**src/rtl/mem_stage_if.sv**
```systemverilog
// mem_stage_if: EX->MEM->WB pipeline buses and data-cache request/response signals of the memory stage
interface mem_stage_if #(parameter int CSR_W = 47);
    logic             flush;
    logic             left_valid;
    logic             left_ready;
    logic             right_valid;
    logic             right_ready;
    logic [135:0]     ex_ctrl_bus;
    logic [4:0]       ex_mem_op;
    logic [31:0]      ex_store_data;
    logic [17:0]      ex_excp_bus;
    logic [CSR_W-1:0] ex_csr_bus;
    logic             dcache_req;
    logic             dcache_wr;
    logic [1:0]       dcache_size;
    logic [31:0]      dcache_addr;
    logic [31:0]      dcache_wdata;
    logic [3:0]       dcache_wstrb;
    logic             dcache_addr_ok;
    logic             dcache_data_ok;
    logic [31:0]      dcache_rdata;
    logic [135:0]     mem_ctrl_bus;
    logic [17:0]      mem_excp_bus;
    logic [CSR_W-1:0] mem_csr_bus;
    logic [37:0]      mem_bypass;
    logic             mem_load_pending;

    modport slave (
        input  flush, left_valid, right_ready, ex_ctrl_bus, ex_mem_op, ex_store_data, ex_excp_bus, ex_csr_bus,
        input  dcache_addr_ok, dcache_data_ok, dcache_rdata,
        output left_ready, right_valid, dcache_req, dcache_wr, dcache_size, dcache_addr, dcache_wdata, dcache_wstrb,
        output mem_ctrl_bus, mem_excp_bus, mem_csr_bus, mem_bypass, mem_load_pending
    );

    modport master (
        output flush, left_valid, right_ready, ex_ctrl_bus, ex_mem_op, ex_store_data, ex_excp_bus, ex_csr_bus,
        output dcache_addr_ok, dcache_data_ok, dcache_rdata,
        input  left_ready, right_valid, dcache_req, dcache_wr, dcache_size, dcache_addr, dcache_wdata, dcache_wstrb,
        input  mem_ctrl_bus, mem_excp_bus, mem_csr_bus, mem_bypass, mem_load_pending
    );
endinterface

```
**src/rtl/mem_stage.sv**
```systemverilog
// mem_stage: memory-access pipeline stage issuing one dcache request per instruction, aligning loads and flagging ALE
module mem_stage #(parameter int CSR_W = 47) (
    input logic       clk,
    input logic       reset,
    mem_stage_if.slave bus
);
    typedef enum logic [2:0] {IDLE, REQ, WAIT, DONE, DRAIN} state_t;
    state_t           state, state_n;
    logic             valid;
    logic [135:0]     ctrl;
    logic [4:0]       op;
    logic [31:0]      sdata, result, ea, ex_ea, ld_data;
    logic [17:0]      excp;
    logic [CSR_W-1:0] csr;
    logic [15:0]      lane;
    logic [1:0]       ex_size;
    logic             cap, ale, go_req;

    assign ex_ea   = bus.ex_ctrl_bus[31:0];
    assign ex_size = bus.ex_mem_op[1:0];
    assign ale     = bus.ex_mem_op[4] & ((ex_size == 2'b01 & ex_ea[0]) | (ex_size == 2'b10 & ex_ea[1:0] != 2'b00));
    assign cap     = bus.left_valid & bus.left_ready & !bus.flush;
    assign go_req  = bus.ex_mem_op[4] & !bus.ex_excp_bus[0] & !ale;
    assign ea      = ctrl[31:0];
    assign lane    = 16'(bus.dcache_rdata >> {ea[1:0], 3'b000});
    assign ld_data = op[1:0] == 2'b00 ? {{24{!op[2] & lane[7]}}, lane[7:0]} :
                     op[1:0] == 2'b01 ? {{16{!op[2] & lane[15]}}, lane[15:0]} : bus.dcache_rdata;

    // A flush in WAIT that coincides with data_ok has already consumed the response, so it skips DRAIN
    always_comb begin
        state_n = state;
        case (state)
            IDLE:    state_n = cap ? (go_req ? REQ : DONE) : IDLE;
            REQ:     state_n = bus.flush ? (bus.dcache_addr_ok ? DRAIN : IDLE) : (bus.dcache_addr_ok ? WAIT : REQ);
            WAIT:    state_n = bus.dcache_data_ok ? (bus.flush ? IDLE : DONE) : (bus.flush ? DRAIN : WAIT);
            DONE:    state_n = bus.flush ? IDLE : cap ? (go_req ? REQ : DONE) : (bus.right_ready ? IDLE : DONE);
            DRAIN:   state_n = bus.dcache_data_ok ? IDLE : DRAIN;
            default: state_n = IDLE;
        endcase
    end

    always_ff @(posedge clk) begin
        if (reset) begin
            state  <= IDLE;
            valid  <= 1'b0;
            ctrl   <= '0;
            op     <= '0;
            sdata  <= '0;
            excp   <= '0;
            csr    <= '0;
            result <= '0;
        end else begin
            state <= state_n;
            valid <= state_n inside {REQ, WAIT, DONE};
            if (cap) begin
                ctrl   <= ale ? {ex_ea, bus.ex_ctrl_bus[103:0]} : bus.ex_ctrl_bus;
                op     <= bus.ex_mem_op;
                sdata  <= bus.ex_store_data;
                excp   <= bus.ex_excp_bus | {7'b0, ale, 9'b0, ale};
                csr    <= bus.ex_csr_bus;
                result <= ex_ea;
            end else if (state == WAIT && bus.dcache_data_ok && !bus.flush && !op[3]) begin
                result <= ld_data;
            end
        end
    end

    assign bus.right_valid      = valid & state == DONE;
    assign bus.left_ready       = state == IDLE | (state == DONE & bus.right_ready);
    assign bus.dcache_req       = state == REQ;
    assign bus.dcache_wr        = op[3];
    assign bus.dcache_size      = op[1:0];
    assign bus.dcache_addr      = ea;
    assign bus.dcache_wdata     = op[1:0] == 2'b00 ? {4{sdata[7:0]}} : op[1:0] == 2'b01 ? {2{sdata[15:0]}} : sdata;
    assign bus.dcache_wstrb     = !op[3] ? 4'b0000 : op[1:0] == 2'b00 ? 4'b0001 << ea[1:0] :
                                  op[1:0] == 2'b01 ? 4'b0011 << {ea[1], 1'b0} : 4'b1111;
    assign bus.mem_ctrl_bus     = {ctrl[135:103], ctrl[102] & valid, ctrl[101:32], result};
    assign bus.mem_excp_bus     = excp;
    assign bus.mem_csr_bus      = csr;
    assign bus.mem_bypass       = {result, ctrl[101:97], ctrl[96] & valid & state == DONE};
    assign bus.mem_load_pending = valid & op[4] & !op[3] & state != DONE;
endmodule

```
**src/flat_wrapper.sv**
```systemverilog
// flat-port wrapper written by rule: the top's interface ports become plain ports
module mem_stage_flat 
#(parameter int CSR_W = 47)
  (clk, reset, bus_flush, bus_left_valid, bus_right_ready, bus_ex_ctrl_bus, bus_ex_mem_op, bus_ex_store_data, bus_ex_excp_bus, bus_ex_csr_bus, bus_dcache_addr_ok, bus_dcache_data_ok, bus_dcache_rdata, bus_left_ready, bus_right_valid, bus_dcache_req, bus_dcache_wr, bus_dcache_size, bus_dcache_addr, bus_dcache_wdata, bus_dcache_wstrb, bus_mem_ctrl_bus, bus_mem_excp_bus, bus_mem_csr_bus, bus_mem_bypass, bus_mem_load_pending);
  mem_stage_if #(.CSR_W(CSR_W)) bus_i ();
  input logic clk;
  input logic reset;
  input wire logic [$bits(bus_i.flush)-1:0] bus_flush;
  input wire logic [$bits(bus_i.left_valid)-1:0] bus_left_valid;
  input wire logic [$bits(bus_i.right_ready)-1:0] bus_right_ready;
  input wire logic [$bits(bus_i.ex_ctrl_bus)-1:0] bus_ex_ctrl_bus;
  input wire logic [$bits(bus_i.ex_mem_op)-1:0] bus_ex_mem_op;
  input wire logic [$bits(bus_i.ex_store_data)-1:0] bus_ex_store_data;
  input wire logic [$bits(bus_i.ex_excp_bus)-1:0] bus_ex_excp_bus;
  input wire logic [$bits(bus_i.ex_csr_bus)-1:0] bus_ex_csr_bus;
  input wire logic [$bits(bus_i.dcache_addr_ok)-1:0] bus_dcache_addr_ok;
  input wire logic [$bits(bus_i.dcache_data_ok)-1:0] bus_dcache_data_ok;
  input wire logic [$bits(bus_i.dcache_rdata)-1:0] bus_dcache_rdata;
  output wire logic [$bits(bus_i.left_ready)-1:0] bus_left_ready;
  output wire logic [$bits(bus_i.right_valid)-1:0] bus_right_valid;
  output wire logic [$bits(bus_i.dcache_req)-1:0] bus_dcache_req;
  output wire logic [$bits(bus_i.dcache_wr)-1:0] bus_dcache_wr;
  output wire logic [$bits(bus_i.dcache_size)-1:0] bus_dcache_size;
  output wire logic [$bits(bus_i.dcache_addr)-1:0] bus_dcache_addr;
  output wire logic [$bits(bus_i.dcache_wdata)-1:0] bus_dcache_wdata;
  output wire logic [$bits(bus_i.dcache_wstrb)-1:0] bus_dcache_wstrb;
  output wire logic [$bits(bus_i.mem_ctrl_bus)-1:0] bus_mem_ctrl_bus;
  output wire logic [$bits(bus_i.mem_excp_bus)-1:0] bus_mem_excp_bus;
  output wire logic [$bits(bus_i.mem_csr_bus)-1:0] bus_mem_csr_bus;
  output wire logic [$bits(bus_i.mem_bypass)-1:0] bus_mem_bypass;
  output wire logic [$bits(bus_i.mem_load_pending)-1:0] bus_mem_load_pending;
  assign bus_i.flush = bus_flush;
  assign bus_i.left_valid = bus_left_valid;
  assign bus_i.right_ready = bus_right_ready;
  assign bus_i.ex_ctrl_bus = bus_ex_ctrl_bus;
  assign bus_i.ex_mem_op = bus_ex_mem_op;
  assign bus_i.ex_store_data = bus_ex_store_data;
  assign bus_i.ex_excp_bus = bus_ex_excp_bus;
  assign bus_i.ex_csr_bus = bus_ex_csr_bus;
  assign bus_i.dcache_addr_ok = bus_dcache_addr_ok;
  assign bus_i.dcache_data_ok = bus_dcache_data_ok;
  assign bus_i.dcache_rdata = bus_dcache_rdata;
  assign bus_left_ready = bus_i.left_ready;
  assign bus_right_valid = bus_i.right_valid;
  assign bus_dcache_req = bus_i.dcache_req;
  assign bus_dcache_wr = bus_i.dcache_wr;
  assign bus_dcache_size = bus_i.dcache_size;
  assign bus_dcache_addr = bus_i.dcache_addr;
  assign bus_dcache_wdata = bus_i.dcache_wdata;
  assign bus_dcache_wstrb = bus_i.dcache_wstrb;
  assign bus_mem_ctrl_bus = bus_i.mem_ctrl_bus;
  assign bus_mem_excp_bus = bus_i.mem_excp_bus;
  assign bus_mem_csr_bus = bus_i.mem_csr_bus;
  assign bus_mem_bypass = bus_i.mem_bypass;
  assign bus_mem_load_pending = bus_i.mem_load_pending;
  mem_stage #(.CSR_W(CSR_W)) u_core (.clk(clk), .reset(reset), .bus(bus_i));
endmodule
```
**config.mk**
```make
export PLATFORM = asap7
export DESIGN_NAME = mem_stage_flat
export DESIGN_NICKNAME = d
export VERILOG_FILES = /design/src/rtl/mem_stage_if.sv /design/src/rtl/mem_stage.sv /design/src/flat_wrapper.sv
export SDC_FILE = /design/constraint.sdc
export NUM_CORES = 1
export LEC_CHECK = 0
export BUFFER_PORTS_ARGS = -buffer_cell BUFx2_ASAP7_75t_R
export CORE_ASPECT_RATIO = 1.4
export CORE_MARGIN = 1.2
export CORE_UTILIZATION = 48
export CORNER = TC
export DETAILED_ROUTE_END_ITERATION = 12
export PLACE_DENSITY = 0.78
export RECOVER_POWER = 25
export SKIP_CTS_REPAIR_TIMING = 1
export SLEW_MARGIN = 30
export SYNTH_ARGS = -nofsm -noshare
export SYNTH_HDL_FRONTEND = slang
export SYNTH_SLANG_ARGS = --single-unit
export TNS_END_PERCENT = 5
```
**constraint.sdc**
```tcl
# times in ps, capacitances in fF
create_clock -name clk -period 350 [get_ports clk]
set_clock_uncertainty 5 [all_clocks]
set_input_delay 52.5 -clock clk [delete_from_list [all_inputs] [get_ports clk]]
set_output_delay 52.5 -clock clk [all_outputs]
set_load 5 [all_outputs]
```
==> results.py <==
metrics = {
    "outcome": {
        "status": "finished, violations left",
        "violations": "setup timing",
    },
    "sta": {
        "min_period_ps": 359,
        "slew_headroom": 0.328,
        "max_freq_ghz": 2.78,
        "tightestPinTransition_ps": 215,
        "setup_ws_ps": -9.17,
        "final-hold-violation-count": 0,
        "drv_slew": 0,
        "rsz0062_at_grt": "yes",
        "finalSetupViolations": 49,
        "min_period_over_period": 1.03,
    },
    "hold_path": {
        "worst_hold_path_type": "in2reg",
        "whs_endpoint": "u_core.ctrl[116]$_SDFFE_PP0P_",
        "hp-start": "bus_ex_ctrl_bus[116]",
        "hold_depth": 4,
    },
    "critical_path": {
        "slowest_delay_ps": 65,
        "end_kind": "output pin",
        "reg2reg_to": "u_core.bus.mem_csr_bus[7]$_SDFFE_PP0P_",
        "arrival_ps": 302,
        "cp_max_fo": 10,
        "crit_chain": "INVx2 > BUFx12f > NAND2x1 > OA211x2 > AO21x1 > BUFx3",
        "rrSetupSlack_ps": -9,
        "rr_startpoint": "u_core.state[1]$_SDFF_PP0_",
        "worstRegToRegCells": 5,
        "required_ps": 293,
        "startpoint_type": "register",
        "crit_type": "reg2out",
        "crit_slowest_cell": "DFFHQNx1",
    },
    "placement": {
        "io_buffers": 590,
        "dp_hpwl_um": 4360,
        "gp_congestion": 0.599,
        "placed_cells": 2139,
    },
    "route": {
        "route.m4.wl_um": 844,
        "routed_wl_um": 5650,
        "wl_m2_um": 1980,
        "drc": 0,
        "drtIter0Drc": 337,
        "via_per_inst": 7.16,
        "wl_m3_um": 2450,
        "routed-via-count": 15800,
        "antenna_violating_nets_post_route": 0,
        "routedWlPerCell_um": 2.55,
        "first_pass_iters": 4,
    },
    "pwr": {
        "p_int_uw": 1700,
        "clockPowerShare": 0.283,
        "combPwrFrac": 0.284,
        "p_per_area_nw_per_um2": 10300,
        "p_switching_uw": 763,
        "sw_frac_of_total": 0.310,
        "power_uw": 2460,
        "seq_power_share": 0.433,
        "p_leak_uw": 0.228,
        "ir_drop_v": 0.00404,
    },
    "floorplan": {
        "die_area_sq_um": 515,
        "die_height_um": 26.4,
        "die_w_um": 19.5,
        "io_pins": 591,
        "start_util": 0.486,
        "num_rows": 88,
        "core_area_sq_um": 405,
    },
    "synthesis": {
        "synth_adder_area_share": 0,
        "synth-xor-area-share": 0,
        "ys_ff_latch": 274,
        "ys.flop_type": "DFFHQNx1",
        "synth_compound_area_frac": 0.282,
        "ys_seq_area_frac": 0.405,
        "synth_top_area_share": 0.405,
        "synth_nets": 1907,
        "synth_area_per_cell_sq_um": 0.121,
        "synthSimpleGateAreaFrac": 0.135,
        "netlist_instances": 1630,
        "netlist_area_sq_um": 197,
        "yosysWarnings": 1,
        "synthArstFlopShare": 0,
        "synth_cell_types": 25,
        "yosysTopAreaCell": "DFFHQNx1",
        "synth_area_leaders": "DFFHQNx1 41%, OA211x2 14%, BUFx2 10%",
        "synth_comb_area_leader": "compound AO/OA/AOI/OAI gates",
    },
    "layout": {
        "layout.nets": 2304,
        "fin_cells": 2213,
        "drive_gt1_frac": 0.601,
        "n_fill_cell": 2096,
        "num_antenna_cells": 0,
        "area_growth_pct": 20.9,
    },
    "clock_tree": {
        "htree_num_levels": 1,
        "clock-sinks": 274,
        "clk_latency_ps": 85,
        "path_clk_slew_ps": 22,
        "cts_tree": "built",
        "clk_path_buf_depth": 3,
        "cts_inserted_buffers": 16,
        "cts-root-buf": "BUFx8",
    },
    "global_route": {
        "grt_util_all_layers": 0.124,
        "first_global_vias": 14100,
        "grt-ovfl-total": 0,
        "grt_max_degree": 95,
        "grt_pass1_wl_um": 8160,
    },
    "run": {
        "cap_violations": 0,
    },
}
## through the flow
step	util	hold WS [ps]	setup TNS [ps]	setup slack, ps	cell area (sq um)
2_1_floorplan	-	50.7	0	67.7	197
3_3_place_gp	0.562	53.1	0	25.8	228
3_5_place_dp	0.562	53.1	0	21.6	228
4_1_cts	0.578	-15.0	-559	-52.0	234
5_1_grt	0.588	0.157	-312	-19.0	238
6_report	0.588	0.201	-263	-9.17	238
## power groups by stage
stage / Clock (uW) / Sequential (uW) / Combinational (uW)
after detailed placement: 0 / 1100 / 682
final: 697 / 1070 / 699
after global placement: 0 / 1100 / 678
after CTS: 702 / 1070 / 684
after global routing: 727 / 1070 / 725
after floorplan: 0 / 1090 / 530
## cell usage in the layout, fill, tap and decap left out, drive strengths merged
cell      n
AND2     24
AND3      5
AND4      1
AO21     42
AO211     3
AO22     22
AO221     9
AO32      3
AOI21     7
AOI211   32
AOI221   16
BUF     700
DFFHQN  274
INV     298
NAND2    92
NOR2      4
OA21     76
OA211   242
OAI21     8
OR2     171
OR3       8
## sequential cells by signal (all words and copies together) (netlist names)
signal,count
u_core.bus.mem_excp_bus,18
u_core.state,3
u_core.ctrl,136
u_core.valid,1
u_core.result,32
u_core.sdata,32
u_core.op,5
u_core.bus.mem_csr_bus,47
## cell families after synthesis
group	after synthesis
DFF	274
buffers and inverters	591
and+or+nand+nor	305
AOI/OAI and AO/OA	460
## critical path: cells and delay by family (launching register included)
family | cells | cell delay [ps]
AOI/OAI and AO/OA | 2 | 61
buffers and inverters | 3 | 74
DFF | 1 | 65
and+or+nand+nor | 1 | 10
## metal layers
metal | share of wire | global-route usage | up-vias
M1 | - | - | 5931
M2 | 0.35 | 0.266 | 8291
M3 | 0.43 | 0.228 | 1291
M4 | 0.15 | 0.0697 | 320
M5 | 0.067 | 0.0513 | 2
M6 | 0 | 0 | 0
M7 | 0 | 0 | -
## synth_stat cells, types with 5 or more instances
| cell type | number |
|---|---|
| AO221x1 | 9 |
| OA21x2 | 76 |
| AND3x1 | 5 |
| OAI21x1 | 8 |
| NAND2x1 | 92 |
| DFFHQNx1 | 274 |
| OA211x2 | 242 |
| OR3x1 | 8 |
| AO21x1 | 42 |
| INVx1 | 294 |
| AOI221x1 | 16 |
| AOI211x1 | 32 |
| BUFx3 | 12 |
| OR2x2 | 171 |
| BUFx2 | 278 |
| AO22x1 | 22 |
| AND2x2 | 24 |
| AOI21x1 | 7 |
## final cells by class
type | count | area (sq um) | area share
Clock buffer | 26 | 6.17 | 0.0259
Sequential cell | 274 | 79.9 | 0.335
Inverter | 296 | 13.1 | 0.0549
Clock inverter | 2 | 0.248 | 0.00104
Tap cell | 176 | 5.13 | 0.0215
Multi-Input combinational cell | 765 | 82.2 | 0.345
Timing Repair Buffer | 674 | 51.5 | 0.216
## worst max-delay path by stage
stage	end	startpoint	slack, ps
floorplan	u_core.sdata[12]$_SDFFE_PP0P_	u_core.state[2]$_SDFF_PP0_	68
global placement	u_core.result[24]$_SDFFE_PP0P_	u_core.ctrl[1]$_SDFFE_PP0P_	26
detailed placement	u_core.result[24]$_SDFFE_PP0P_	u_core.ctrl[1]$_SDFFE_PP0P_	22
CTS	bus_dcache_wdata[26]	u_core.op[0]$_SDFFE_PP0P_	-52
global route	bus_dcache_wdata[24]	u_core.op[0]$_SDFFE_PP0P_	-19
finish	bus_dcache_wdata[26]	u_core.op[0]$_SDFFE_PP0P_	-9
(Power assumes the default switching activity.)
